## config.mk

```make
export PLATFORM = ihp-sg13g2
export DESIGN_NAME = rtc_alarm_sched_flat
export DESIGN_NICKNAME = d
export VERILOG_FILES = /design/src/rtl/rtc_alarm_sched_if.sv /design/src/rtl/rtc_alarm_sched.sv /design/src/flat_wrapper.sv
export SDC_FILE = /design/constraint.sdc
export NUM_CORES = 1
export LEC_CHECK = 0
export BUFFER_PORTS_ARGS = -buffer_cell sg13g2_buf_4
export CAP_MARGIN = 20
export CELL_PAD_IN_SITES_DETAIL_PLACEMENT = 0
export CELL_PAD_IN_SITES_GLOBAL_PLACEMENT = 2
export CORE_MARGIN = 30
export CORE_UTILIZATION = 39
export CTS_CLUSTER_DIAMETER = 30
export DETAILED_ROUTE_END_ITERATION = 6
export MAX_ROUTING_LAYER = Metal4
export PLACE_DENSITY_LB_ADDON = 0.08
export SLEW_MARGIN = 10
export SYNTH_ARGS = -nofsm -noshare
export SYNTH_HDL_FRONTEND = slang
export SYNTH_SLANG_ARGS = --single-unit
```

## constraint.sdc

```tcl
create_clock -name clk_i -period 4 [get_ports clk_i]
set_clock_uncertainty 0.05 [all_clocks]
set_input_delay 0.6 -clock clk_i [delete_from_list [all_inputs] [get_ports clk_i]]
set_output_delay 0.6 -clock clk_i [all_outputs]
set_load 0.01 [all_outputs]
```

## src/rtl/rtc_alarm_sched_if.sv

```systemverilog
// Signal bundle between the alarm scheduler, the APB slot registers and the RTC alarm comparator.
interface rtc_alarm_sched_if #(
    parameter int NUM_SLOT = 4,
    parameter int CNT_W    = 32,
    parameter int IDX_W    = $clog2(NUM_SLOT)
);
    logic                cfg_we_i;
    logic [IDX_W-1:0]    cfg_idx_i;
    logic [CNT_W-1:0]    cfg_val_i;
    logic                cfg_en_i;
    logic [CNT_W-1:0]    cnt_i;
    logic [CNT_W-1:0]    alrm_val_o;
    logic                alrm_ld_o;
    logic                alrm_ack_i;
    logic                alrm_arm_o;
    logic                alrm_hit_i;
    logic [NUM_SLOT-1:0] irq_o;
    logic [NUM_SLOT-1:0] irq_clr_i;
    logic [IDX_W-1:0]    cur_idx_o;
    logic                busy_o;

    modport master (
        output cfg_we_i, cfg_idx_i, cfg_val_i, cfg_en_i, cnt_i,
               alrm_ack_i, alrm_hit_i, irq_clr_i,
        input  alrm_val_o, alrm_ld_o, alrm_arm_o, irq_o, cur_idx_o, busy_o
    );

    modport slave (
        input  cfg_we_i, cfg_idx_i, cfg_val_i, cfg_en_i, cnt_i,
               alrm_ack_i, alrm_hit_i, irq_clr_i,
        output alrm_val_o, alrm_ld_o, alrm_arm_o, irq_o, cur_idx_o, busy_o
    );
endinterface

```

## src/rtl/rtc_alarm_sched.sv

```systemverilog
// Shares the single RTC alarm comparator among NUM_SLOT programmable alarm slots,
// always arming the enabled slot nearest in the future of the live RTC count.
module rtc_alarm_sched #(
    parameter int NUM_SLOT = 4,
    parameter int CNT_W    = 32,
    parameter int IDX_W    = $clog2(NUM_SLOT)
) (
    input logic              clk_i,
    input logic              rst_i,
    rtc_alarm_sched_if.slave bus
);
    // state | meaning
    // IDLE  | nothing armed; waits for a slot write or an enabled slot
    // SCAN  | walks slots 0..NUM_SLOT-1 looking for the nearest future alarm
    // LOAD  | presents the winner to the comparator until it acks
    // ARMED | comparator armed on cur_idx; waits for a hit or a slot rewrite
    typedef enum logic [1:0] {S_IDLE, S_SCAN, S_LOAD, S_ARMED} state_t;

    localparam logic [IDX_W-1:0]    LAST_IDX = IDX_W'(NUM_SLOT - 1);
    localparam logic [NUM_SLOT-1:0] SLOT_ONE = NUM_SLOT'(1);

    state_t              state;
    logic [CNT_W-1:0]    slot_val [NUM_SLOT];
    logic [NUM_SLOT-1:0] slot_en;
    logic                dirty;
    logic [IDX_W-1:0]    scan_ptr;
    logic [CNT_W-1:0]    cnt_q;
    logic                best_found;
    logic [IDX_W-1:0]    best_idx;
    logic [CNT_W-1:0]    best_dist;
    logic [CNT_W-1:0]    best_val;
    logic [CNT_W-1:0]    alrm_val_q;
    logic                alrm_ld_q;
    logic                alrm_arm_q;
    logic [NUM_SLOT-1:0] irq_q;
    logic [IDX_W-1:0]    cur_idx_q;

    logic [CNT_W-1:0]    cur_dist;
    logic                take_cur;
    logic                cfg_ok;
    logic                hit_svc;
    logic [NUM_SLOT-1:0] irq_set;

    // Modular distance makes a wrapped-around alarm look near, and strict '<' keeps the lowest index on ties.
    always_comb begin
        cur_dist = slot_val[scan_ptr] - cnt_q;
        take_cur = slot_en[scan_ptr] && (!best_found || (cur_dist < best_dist));
        cfg_ok   = {1'b0, bus.cfg_idx_i} < (IDX_W + 1)'(NUM_SLOT);
        hit_svc  = (state == S_ARMED) && bus.alrm_hit_i;
        irq_set  = hit_svc ? (SLOT_ONE << cur_idx_q) : '0;
    end

    always_ff @(posedge clk_i) begin
        if (rst_i) begin
            state      <= S_IDLE;
            for (int i = 0; i < NUM_SLOT; i++) slot_val[i] <= '0;
            slot_en    <= '0;
            dirty      <= 1'b0;
            scan_ptr   <= '0;
            cnt_q      <= '0;
            best_found <= 1'b0;
            best_idx   <= '0;
            best_dist  <= '0;
            best_val   <= '0;
            alrm_val_q <= '0;
            alrm_ld_q  <= 1'b0;
            alrm_arm_q <= 1'b0;
            irq_q      <= '0;
            cur_idx_q  <= '0;
        end else begin
            irq_q <= (irq_q & ~bus.irq_clr_i) | irq_set;
            case (state)
                S_IDLE: begin
                    if (dirty || (|slot_en)) begin
                        state      <= S_SCAN;
                        scan_ptr   <= '0;
                        cnt_q      <= bus.cnt_i;
                        best_found <= 1'b0;
                        dirty      <= 1'b0;
                    end
                end
                S_SCAN: begin
                    if (take_cur) begin
                        best_found <= 1'b1;
                        best_idx   <= scan_ptr;
                        best_dist  <= cur_dist;
                        best_val   <= slot_val[scan_ptr];
                    end
                    if (scan_ptr == LAST_IDX) begin
                        if (take_cur || best_found) begin
                            state      <= S_LOAD;
                            alrm_ld_q  <= 1'b1;
                            alrm_val_q <= take_cur ? slot_val[scan_ptr] : best_val;
                            cur_idx_q  <= take_cur ? scan_ptr : best_idx;
                        end else begin
                            state <= S_IDLE;
                        end
                    end else begin
                        scan_ptr <= scan_ptr + 1'b1;
                    end
                end
                S_LOAD: begin
                    if (bus.alrm_ack_i) begin
                        alrm_ld_q  <= 1'b0;
                        alrm_arm_q <= 1'b1;
                        state      <= S_ARMED;
                    end
                end
                S_ARMED: begin
                    if (hit_svc || dirty) begin
                        if (hit_svc) slot_en[cur_idx_q] <= 1'b0;
                        alrm_arm_q <= 1'b0;
                        state      <= S_SCAN;
                        scan_ptr   <= '0;
                        cnt_q      <= bus.cnt_i;
                        best_found <= 1'b0;
                        dirty      <= 1'b0;
                    end
                end
                default: state <= S_IDLE;
            endcase
            // Placed after the FSM so a write beats a one-shot disable and re-marks dirty on scan entry.
            if (bus.cfg_we_i && cfg_ok) begin
                slot_val[bus.cfg_idx_i] <= bus.cfg_val_i;
                slot_en[bus.cfg_idx_i]  <= bus.cfg_en_i;
                dirty                   <= 1'b1;
            end
        end
    end

    assign bus.alrm_val_o = alrm_val_q;
    assign bus.alrm_ld_o  = alrm_ld_q;
    assign bus.alrm_arm_o = alrm_arm_q;
    assign bus.irq_o      = irq_q;
    assign bus.cur_idx_o  = cur_idx_q;
    assign bus.busy_o     = (state == S_SCAN) || (state == S_LOAD);
endmodule

```

## src/flat_wrapper.sv

```systemverilog
// flat-port wrapper written by rule: the top's interface ports become plain ports
module rtc_alarm_sched_flat 
#(
    parameter int NUM_SLOT = 4,
    parameter int CNT_W    = 32,
    parameter int IDX_W    = $clog2(NUM_SLOT)
)
  (clk_i, rst_i, bus_cfg_we_i, bus_cfg_idx_i, bus_cfg_val_i, bus_cfg_en_i, bus_cnt_i, bus_alrm_ack_i, bus_alrm_hit_i, bus_irq_clr_i, bus_alrm_val_o, bus_alrm_ld_o, bus_alrm_arm_o, bus_irq_o, bus_cur_idx_o, bus_busy_o);
  rtc_alarm_sched_if #(.NUM_SLOT(NUM_SLOT), .CNT_W(CNT_W), .IDX_W(IDX_W)) bus_i ();
  input logic clk_i;
  input logic rst_i;
  input wire logic [$bits(bus_i.cfg_we_i)-1:0] bus_cfg_we_i;
  input wire logic [$bits(bus_i.cfg_idx_i)-1:0] bus_cfg_idx_i;
  input wire logic [$bits(bus_i.cfg_val_i)-1:0] bus_cfg_val_i;
  input wire logic [$bits(bus_i.cfg_en_i)-1:0] bus_cfg_en_i;
  input wire logic [$bits(bus_i.cnt_i)-1:0] bus_cnt_i;
  input wire logic [$bits(bus_i.alrm_ack_i)-1:0] bus_alrm_ack_i;
  input wire logic [$bits(bus_i.alrm_hit_i)-1:0] bus_alrm_hit_i;
  input wire logic [$bits(bus_i.irq_clr_i)-1:0] bus_irq_clr_i;
  output wire logic [$bits(bus_i.alrm_val_o)-1:0] bus_alrm_val_o;
  output wire logic [$bits(bus_i.alrm_ld_o)-1:0] bus_alrm_ld_o;
  output wire logic [$bits(bus_i.alrm_arm_o)-1:0] bus_alrm_arm_o;
  output wire logic [$bits(bus_i.irq_o)-1:0] bus_irq_o;
  output wire logic [$bits(bus_i.cur_idx_o)-1:0] bus_cur_idx_o;
  output wire logic [$bits(bus_i.busy_o)-1:0] bus_busy_o;
  assign bus_i.cfg_we_i = bus_cfg_we_i;
  assign bus_i.cfg_idx_i = bus_cfg_idx_i;
  assign bus_i.cfg_val_i = bus_cfg_val_i;
  assign bus_i.cfg_en_i = bus_cfg_en_i;
  assign bus_i.cnt_i = bus_cnt_i;
  assign bus_i.alrm_ack_i = bus_alrm_ack_i;
  assign bus_i.alrm_hit_i = bus_alrm_hit_i;
  assign bus_i.irq_clr_i = bus_irq_clr_i;
  assign bus_alrm_val_o = bus_i.alrm_val_o;
  assign bus_alrm_ld_o = bus_i.alrm_ld_o;
  assign bus_alrm_arm_o = bus_i.alrm_arm_o;
  assign bus_irq_o = bus_i.irq_o;
  assign bus_cur_idx_o = bus_i.cur_idx_o;
  assign bus_busy_o = bus_i.busy_o;
  rtc_alarm_sched #(.NUM_SLOT(NUM_SLOT), .CNT_W(CNT_W), .IDX_W(IDX_W)) u_core (.clk_i(clk_i), .rst_i(rst_i), .bus(bus_i));
endmodule
```

* Yosys cells after proc, flatten, opt, wreduce, memory -nomap -nowiden
Memories as Yosys holds them, arrays and structs flattened. A register that Yosys moved wholly into a read port is not among the register bits.
Cells that the tools add are included.
Widths: inputs -> output; s select.
** Cells by class
- $add $sub $neg :: 2
- Magnitude comparators :: 6
- Equality and inequality tests :: 13
- Shift operators :: 1
- Muxes and demuxes :: 50
- Bitwise logic cells :: 5
- Reductions and logical operators :: 27
** Operators by type and width (number)
- $mux 32 :: 4
- $pmux 32 s2 :: 1
- $lt 32x32->1 :: 1
- $reduce_or 32->1 :: 1
- $sub 32x32->32 :: 1
- $mux 2 :: 12
- $mux 4 :: 6
- $mux 1 :: 17
- $reduce_and 4->1 :: 4
- $reduce_and 3->1 :: 4
- $lt 2x3->1 const B :: 3
- $and 4x4->4 :: 2
- $ne 2x1->1 const B :: 4
- $not 4->4 :: 2
- $pmux 2 s4 :: 1
- $eq 2x2->1 const B :: 3
- $ne 2x2->1 const B :: 3
- $pmux 1 s2 :: 3
- $pmux 2 s3 :: 1
- $reduce_bool 2->1 :: 3
- $reduce_bool 3->1 :: 2
- $logic_or 1x1->1 :: 5
- $bwmux 4 :: 1
- $demux 1 s2 :: 2
- other kinds (14) :: 18
** Word-level totals
- Register bits :: 148
- RAM bits :: 128
- Bits of input ports :: 76
- Output and inout port bits :: 41
- Word-level logic and storage cells :: 119
- Memories kept :: 1
** Memories
- u_core.slot_val :: words 4, bits a word 32, rd ports 1, clocked after Yosys merged registers in 1, wr ports 4, RTL line rtc_alarm_sched.sv:23 : logic [CNT_W-1:0] slot_val [NUM_SLOT];

* Depth between registers and ports, before layout
Gate-level depths: netlist (run 1).
- Word-level depth :: 12
- Gate-level depth with buffers :: 27
- Mapped depth without buffers :: 16

* Worst setup path after synthesis (run 1)
No wires, ideal clock.
- Path type :: register to register
- From :: reg with a tool-made name
- To :: reg u_core.alrm_val_q[5], in the netlist u_core.bus.alrm_val_o[5]
- Setup time :: 0.138 ns
- Data arrival time :: 2.906 ns
- Data required time :: 3.812 ns
- Slack :: 0.906 ns
- Cell stages (with the launch flop) :: 24
- Buffers on the path :: 8
- Period minus slack after synthesis :: 3.094 ns
- Path through :: dfrbpq_1 buf_16 buf_16 mux4_1 buf_4 xnor2_1 and3_1 buf_2 a221oi_1 buf_4 nor4_2 buf_8 o21ai_1 nand4_1 mux2_1 nand3b_1 a221oi_1 inv_1 a221oi_1 or2_1 buf_8 buf_8 a221oi_1 a221oi_1
** RTL lines
- end signal: assignment :: RTL line rtc_alarm_sched.sv:93 : alrm_val_q <= take_cur ? slot_val[scan_ptr] : best_val;
- end: declaration :: RTL line rtc_alarm_sched.sv:32 : logic [CNT_W-1:0] alrm_val_q;

==> results of run 1 <==
[through the flow]
step	setup slack [ns]	instances	setup TNS (ns)
2_1_floorplan	0.9055	2425	0
3_3_place_gp	-0.04248	2540	-0.1594
3_5_place_dp	-0.04551	2540	-0.1873
4_1_cts	0.005963	2742	0
5_1_grt	-0.01895	2771	-0.02415
6_report	0.2221	2771	0
[tightest hold or removal path: cells and delay by family, from the launching register on]
kind / cells / cell delay (ns)
AO/OA/AOI/OAI: 1 / 0.05
AND/OR/NAND/NOR: 1 / 0.03
flip-flops: 1 / 0.17
[how the worst max path moves through the flow]
stage                     from                                endpoint  cells past startpoint
after floorplan           flop   u_core.bus.alrm_val_o[5]$_SDFFE_PP0P_                     23
after global routing      flop        u_core.best_val[13]$_SDFFE_PP0P_                     23
after global placement    flop  u_core.bus.alrm_val_o[30]$_SDFFE_PP0P_                     20
after detailed placement  flop   u_core.bus.alrm_val_o[7]$_SDFFE_PP0P_                     20
final                     flop        u_core.best_val[13]$_SDFFE_PP0P_                     24
after CTS                 flop  u_core.bus.alrm_val_o[30]$_SDFFE_PP0P_                     22
[synth_stat cells, types with 3 or more instances]
| master | n |
|---|---|
| xor2_1 | 13 |
| a21oi_1 | 280 |
| nor4_2 | 3 |
| nand2_1 | 255 |
| mux4_1 | 30 |
| nor2_1 | 73 |
| buf_8 | 28 |
| nor2b_1 | 43 |
| and3_1 | 38 |
| buf_2 | 47 |
| a21oi_2 | 3 |
| nor4_1 | 9 |
| and2_1 | 53 |
| nand3b_1 | 9 |
| dfrbpq_1 | 278 |
| o21ai_1 | 102 |
| a21o_1 | 15 |
| or3_1 | 18 |
| inv_1 | 83 |
| a22oi_1 | 42 |
| or4_1 | 6 |
| nand3_1 | 209 |
| and4_1 | 8 |
| nor2_2 | 3 |
| nor3_1 | 51 |
| nor3_2 | 6 |
| nand4_1 | 24 |
| a221oi_1 | 89 |
| mux2_1 | 26 |
| or2_1 | 21 |
| xnor2_1 | 30 |
| buf_4 | 30 |
| buf_16 | 3 |
| nand2b_1 | 52 |
| buf_1 | 160 |
[layout make-up]
type | instances | share of cell area [%]
flip-flops and latches | 278 | 32.08
repair buffers | 416 | 10.14
inverters | 83 | 1.064
clock buffers | 133 | 14.00
clock inverters | 65 | 0.9999
tie cells | 278 | 4.752
multi-input cells | 1518 | 36.96
[flip-flops by register name, summed over array words and instances, names as in the netlist, 2 cells and up, named ones only]
name                   cells
u_core.slot_val          128
u_core.scan_ptr            2
u_core.bus.cur_idx_o       2
u_core.slot_en             4
u_core.cnt_q              32
u_core.best_dist          32
u_core.best_val           32
u_core.bus.alrm_val_o     32
u_core.state               2
u_core.best_idx            2
u_core.bus.irq_o           4
[power by group through the flow]
stage	sequential (mW)	combinational (mW)	clock, mW
2_1_floorplan	3.91	0.826	0
3_3_place_gp	3.95	1.06	0
3_5_place_dp	3.95	1.06	0
4_1_cts	3.92	1.07	6.40
5_1_grt	3.93	1.22	6.55
6_report	3.92	1.11	6.36
[routing by layer]
layer	wire [um]	vias up	part of all wire, %	global-route usage [%]
Metal3	37540	344	45	14.43
Metal4	2881	0	3.5	0.3713
Metal1	-	8665	-	-
Metal2	42140	7771	51	20.68
Metal5	0	-	0	-
[kinds of logic (layout without fill, tap and decap cells)]
logic type,after synthesis,after routing
AND/OR/NAND/NOR,887,887
AO/OA/AOI/OAI,531,531
buffers and inverters,351,697
flip-flops,278,278
multiplexers,57,57
XOR/XNOR,43,43
other,1,278
[repair_timing]
| item | CTS | global route |
|---|---|---|
| setup buffers | 4 | 29 |
| cloned | 0 | 0 |
| endpoints found under the setup margin | 19 | 99 |
| resized for setup | 0 | 27 |
| pin swaps | 1 | 20 |
==> reports/metrics.cfg, run 1 <==
[detailed_routing]
wire_per_inst_um = 29.80
vias_per_cell = 6.056
drt_iter0_markers = 921
num_vias = 16780
drc = 0
drtAntennaViolNets = 0
first_pass_iters = 5
routed_wl_mm = 82.56

[clock_tree]
clk_root_buffer_cell = buf_16
clockBufferDepth = 3
hold_buffers = 0
clock_sinks = 278
clock_latency_ns = 0.34
cts_tree = built
cts_made_buffers = 114
clkTransAtPathRegs_ns = 0.02
cts_htree_levels = 4

[floorplanning]
die-height_um = 348.9
core_mm2 = 0.08287
ios = 117
die_area_mm2 = 0.1217
die-width_um = 348.9
well_tap_count = 0
rows = 76
initial_core_util_pct = 39.27

[placed_design]
place_area_mm2 = 0.03567
gp_congestion = 0.6246
port_buffers = 116
dpl.hpwl_mm = 65.56

[layout]
mostFrequentLayoutCells = a21oi_1 (278), tiehi (278), dfrbpq_1 (277)
diodes = 0
fillers = 4805
drive_above_1_share_pct = 14.18
multi_input_area_mm2 = 0.01569
area_growth_syn_to_layout_pct = 30.49
final_core_util_pct = 51.24
seq_area_mm2 = 0.01362
fin_nets = 2765
finalInstanceArea_mm2 = 0.04246

[status]
outcome = finished with violations
violations = max-fanout violations

[pwr]
swShare_pct = 19.92
leakage_nw = 2803
internal_power_mw = 9.117
powerDensity_mw_per_mm2 = 268.2
combPwrFrac_pct = 9.7
max-vdd-ir-drop_uv = 4503
p_switching_mw = 2.268
power_mw = 11.39
pwr-share-seq_pct = 34.4
p_clk_share_pct = 55.9

[worst_setup_path]
crit_path_start_kind = flop
crit_top_cell = buf_2
cp_cell_sequence = buf_8, buf_4, mux4_1, nand3_1, nand4_1, buf_2, buf_2, a21o_2, a221oi_1, buf_2, a21oi_1, xnor2_1, a221oi_1, nand4_1, a221oi_1, o21ai_1, buf_2, a21o_1, a221oi_1, buf_2, buf_8, buf_2, o21ai_1, a21oi_1
crit_required_ns = 4.15
path_buf_inv = 9
cp_top_family = compound AO/OA/AOI/OAI gates
r2r_slack_ns = 0.22
cpMaxStageDelayCell = mux4_1
reg2reg_to = u_core.best_val[13]$_SDFFE_PP0P_
worstPathArrival_ns = 3.93
worstSetupPathType = reg -> reg
crit_path_max_fanout = 8
endpoint_kind = flop
rr_worst_depth = 24
critical-path-max-stage-delay_ns = 0.29

[sta]
maxSlewHeadroom_pct = 75.76
worst_pin_slew_ns = 0.6078
hold_viol_final = 0
holdWs_ns = 0.2420
slew_viol_final = 0
finalCritPeriodShare_pct = 94.45
drv_fanout = 1
setup_violations = 0
fmaxAchievable_mhz = 264.7
min_period_ns = 3.778

[synthesis]
synth-seq-area-share_pct = 41.85
synth_area_leader_cell = dfrbpq_1
synth_seq_cells = 278
synth_comb_area_leader = simple AND/OR/NAND/NOR gates
yosys.area_share.simple_pct = 24.39
syn-cell-area_mm2 = 0.03254
synth_cells = 2148
synth-xor-area-share_pct = 1.918
synthMuxAreaShare_pct = 5.024
yosysWarningCount = 1
synth.area.top_cells = dfrbpq_1 (42%), a21oi_1 (7.8%), nand3_1 (5.8%), nand2_1 (5.7%), a221oi_1 (4.0%)
synth.avg_cell_area_um2 = 15.15
synth_compound_area_share_pct = 16.74
synth_ff_type = dfrbpq_1
synth_top_cell_area_share_pct = 41.85
synthDistinctLibCells = 42

[global_routing]
grt.overflow.total = 0
first_global_vias = 17330
grt_usage_pct = 12.03
grt_start_max_net_pins = 17
grt_pass1_wl_mm = 123.4
antenna_found_initial = 0

[hold_path]
hp-class = reg -> reg
holdPathEnd = u_core.slot_val[1][8]$_SDFFCE_PN0P_
worstHoldStart = u_core.slot_val[1][8]$_SDFFCE_PN0P_
whs_path_depth = 2

[job]
timing.max_cap.violations = 0

(Power assumes the default switching activity.)
==> run 2, diff against run 1 <==
--- a/config.mk
+++ b/config.mk
@@ -5,6 +5,7 @@
 export SDC_FILE = /design/constraint.sdc
 export NUM_CORES = 1
 export LEC_CHECK = 0
+export ABC_AREA = 1
 export BUFFER_PORTS_ARGS = -buffer_cell sg13g2_buf_4
 export CAP_MARGIN = 20
 export CELL_PAD_IN_SITES_DETAIL_PLACEMENT = 0
==> run 2 against run 1 <==
Effect of this change: the flow still finishes with violations (max-fanout violations); combinational power grew 41%; largest cell class is now flip-flops and latches; clock power shrank 9.6%; final cell count shrank 5.7%; die area fell by 12%; worst setup slack got worse by 0.099 ns; clock-buffer cell count fell by 9; power fell by 0.31%; sequential cell count stayed put; critical path type unchanged; global-route usage fell by 1.7 points; utilization is 4.7 points higher; critical endpoint is now u_core.bus.alrm_val_o[23]$_SDFFE_PP0P_.
==> reports/metrics.cfg, run 2 <==
[worst_setup_path]
worstSetupPathType = reg -> reg
rr_worst_depth = 49  ; +100%
crit_path_max_fanout = 8  ; unchanged
endpoint_kind = flop
crit_required_ns = 4.23  ; +0.08 ns
r2r_slack_ns = 0.12  ; -0.10 ns
crit_top_cell = nand2_2
critical-path-max-stage-delay_ns = 0.21  ; -0.08 ns
crit_path_start_kind = flop
cp_top_family = simple AND/OR/NAND/NOR gates
worstPathArrival_ns = 4.11  ; +0.18 ns
cpMaxStageDelayCell = dfrbpq_2
path_buf_inv = 7  ; -2
reg2reg_to = u_core.bus.alrm_val_o[23]$_SDFFE_PP0P_

[global_routing]
grt_start_max_net_pins = 17  ; unchanged
grt_pass1_wl_mm = 94.11  ; -24%
antenna_found_initial = 0  ; unchanged
first_global_vias = 14060  ; -19%
grt.overflow.total = 0  ; unchanged
grt_usage_pct = 10.31  ; -1.7 points

[pwr]
powerDensity_mw_per_mm2 = 288.7  ; +7.7%
max-vdd-ir-drop_uv = 27010  ; +500%
p_clk_share_pct = 50.6  ; -5.3 points
pwr-share-seq_pct = 35.6  ; +1.2 points
combPwrFrac_pct = 13.8  ; +4.1 points
swShare_pct = 21.02  ; +1.1 points
leakage_nw = 2229  ; -21%
internal_power_mw = 8.965  ; -1.7%
p_switching_mw = 2.386  ; +5.2%

[clock_tree]
clock_sinks = 278  ; unchanged
cts_htree_levels = 4  ; unchanged
clkTransAtPathRegs_ns = 0.02  ; about the same
clock_latency_ns = 0.41  ; +0.07 ns
clk_root_buffer_cell = buf_8
cts_tree = built
clockBufferDepth = 3  ; unchanged
cts_made_buffers = 112  ; -1.8%
hold_buffers = 0  ; unchanged

[detailed_routing]
routed_wl_mm = 61.86  ; -25%
drc = 0  ; unchanged
drtAntennaViolNets = 0  ; unchanged
wire_per_inst_um = 23.68  ; -21%
num_vias = 13450  ; -20%
vias_per_cell = 5.150  ; -15%
first_pass_iters = 4  ; -1
drt_iter0_markers = 508  ; -45%

[sta]
rsz0062_at_grt = yes
holdWs_ns = 0.2332  ; -0.008739 ns
slew_viol_final = 0  ; unchanged
maxSlewHeadroom_pct = 79.36  ; +3.6 points
min_period_ns = 3.877  ; +0.09940 ns
drv_fanout = 1  ; unchanged
hold_viol_final = 0  ; unchanged
worst_pin_slew_ns = 0.5175  ; -0.09033 ns
fin_ws_ns = 0.1227  ; -0.09940 ns
finalCritPeriodShare_pct = 96.93  ; +2.5 points
fmaxAchievable_mhz = 257.9  ; -2.6%
setup_violations = 0  ; unchanged

[placed_design]
place_ws_ns = -0.06787  ; -0.02236 ns
port_buffers = 116  ; unchanged
dpl.hpwl_mm = 48.12  ; -27%
gp_congestion = 0.6232  ; -0.22%

[floorplanning]
die-width_um = 326.5  ; -6.4%
die-height_um = 326.5  ; -6.4%
ios = 117  ; unchanged
initial_core_util_pct = 39.37  ; +0.10 points
die_area_mm2 = 0.1066  ; -12%
rows = 70  ; -7.9%
core_mm2 = 0.07036  ; -15%
well_tap_count = 0  ; unchanged

[job]
timing.max_cap.violations = 0  ; unchanged

[status]
violations = max-fanout violations
outcome = finished with violations

[synthesis]
synth_area_leader_cell = dfrbpq_1
synth_ff_type = dfrbpq_1
synth_cells = 1866  ; -13%
synth_seq_cells = 278  ; unchanged
synth-seq-area-share_pct = 49.17  ; +7.3 points
synth.most_common_cell = nand2_1
synthDistinctLibCells = 34  ; -19%
yosysWarningCount = 1  ; unchanged
synth_top_cell_area_share_pct = 49.17  ; +7.3 points
synth.area.top_cells = dfrbpq_1 (49%), nand2_1 (9.2%), o21ai_1 (7.0%), a21oi_1 (5.1%), inv_1 (4.2%)
synth.avg_cell_area_um2 = 14.84  ; -2.0%
yosys-top-cells-count = nand2_1 (350), dfrbpq_1 (278), o21ai_1 (215), inv_1 (213), a21oi_1 (156)
syn-cell-area_mm2 = 0.02770  ; -15%

[layout]
largest_reg_flops = 128  ; unchanged
regMostFlops = u_core.slot_val
mostFrequentLayoutCells = nand2_1 (317), tiehi (278), dfrbpq_1 (276)
final_common_cell = nand2_1
diodes = 0  ; unchanged
fillers = 3932  ; -18%
fin_nets = 2623  ; -5.1%
drive_above_1_share_pct = 20.41  ; +6.2 points
area_growth_syn_to_layout_pct = 41.96

[hold_path]
worstHoldStart = u_core.best_idx[0]$_SDFFE_PP0P_
hp-class = reg -> reg
holdPathEnd = u_core.best_idx[0]$_SDFFE_PP0P_
whs_path_depth = 2  ; unchanged

run 2: area by class of cell:
| type | instances | area, um2 | share of cell area, % |
|---|---|---|---|
| tie | 278 | 2018 | 5.131 |
| multi-input combinational | 1262 | 11760 | 29.91 |
| inverter | 219 | 1241 | 3.156 |
| timing repair buffer | 396 | 4970 | 12.64 |
| clock inverter | 55 | 346.6 | 0.8813 |
| sequential | 278 | 13620 | 34.64 |
| clock buffer | 124 | 5363 | 13.64 |
run 2: how the worst max path moves through the flow:
| stage | cells past startpoint | endpoint | slack [ns] | start |
|---|---|---|---|---|
| 3_5_place_dp | 46 | u_core.bus.alrm_val_o[25]$_SDFFE_PP0P_ | -0.07 | flop |
| 2_1_floorplan | 50 | u_core.best_dist[10]$_SDFFE_PP0P_ | 0.67 | flop |
| 5_1_grt | 48 | u_core.best_dist[17]$_SDFFE_PP0P_ | -0.29 | flop |
| 4_1_cts | 47 | u_core.bus.alrm_val_o[9]$_SDFFE_PP0P_ | 0.03 | flop |
| 6_report | 49 | u_core.bus.alrm_val_o[23]$_SDFFE_PP0P_ | 0.12 | flop |
| 3_3_place_gp | 48 | u_core.bus.alrm_val_o[25]$_SDFFE_PP0P_ | -0.01 | flop |
run 2: cells by family after synthesis:
group / after synthesis / share of synthesized area, %
AO/OA/AOI/OAI: 421 / 14.39
AND/OR/NAND/NOR: 779 / 23.29
flip-flops: 278 / 49.17
XOR/XNOR: 30 / 1.572
other: 1 / 0.02620
multiplexers: 32 / 2.096
buffers and inverters: 325 / 9.465
run 2: worst register-to-register path, delay by kind of cell (launching register included):
family | cells | stage delay [ns]
AO/OA/AOI/OAI | 3 | 0.34
XOR/XNOR | 1 | 0.17
buffers and inverters | 7 | 0.56
flip-flops | 1 | 0.21
AND/OR/NAND/NOR | 38 | 2.44
run 2: layer usage:
metal | global-route usage [%] | vias up | wire length, um
Metal3 | 11.74 | 123 | 26240
Metal2 | 18.84 | 5956 | 34750
Metal4 | 0 | 0 | 868
Metal5 | - | - | 0
Metal1 | - | 7372 | -
run 2: power by group through the flow:
stage               Sequential (mW)  Combinational, mW  Clock [mW]
finish                         4.04               1.56        5.75
global route                   4.06               1.75        5.93
CTS                            4.04               1.39        5.78
detailed placement             4.07               1.39           0
global placement               4.07               1.38           0
floorplan                      4.04              0.988           0
run 2: metrics by stage:
| stage | cell area, um2 | util [%] | instances | power, mW | TNS (ns) |
|---|---|---|---|---|---|
| after floorplan | 29710 | - | 2143 | 5.023 | 0 |
| after CTS | 37860 | 53.81 | 2571 | 11.22 | 0 |
| after global placement | 32110 | 45.64 | 2388 | 5.445 | -0.03379 |
| after global routing | 39320 | 55.89 | 2612 | 11.74 | -24.41 |
| after detailed placement | 32110 | 45.64 | 2388 | 5.453 | -0.6093 |
| final | 39320 | 55.89 | 2612 | 11.35 | 0 |
run 2: what timing repair did:
item	4_1_cts	5_1_grt
gates resized for setup	4	158
pin swaps	1	54
setup buffers	4	44
hold endpoints to repair	0	0
setup endpoints to repair	23	100
cloned	0	0
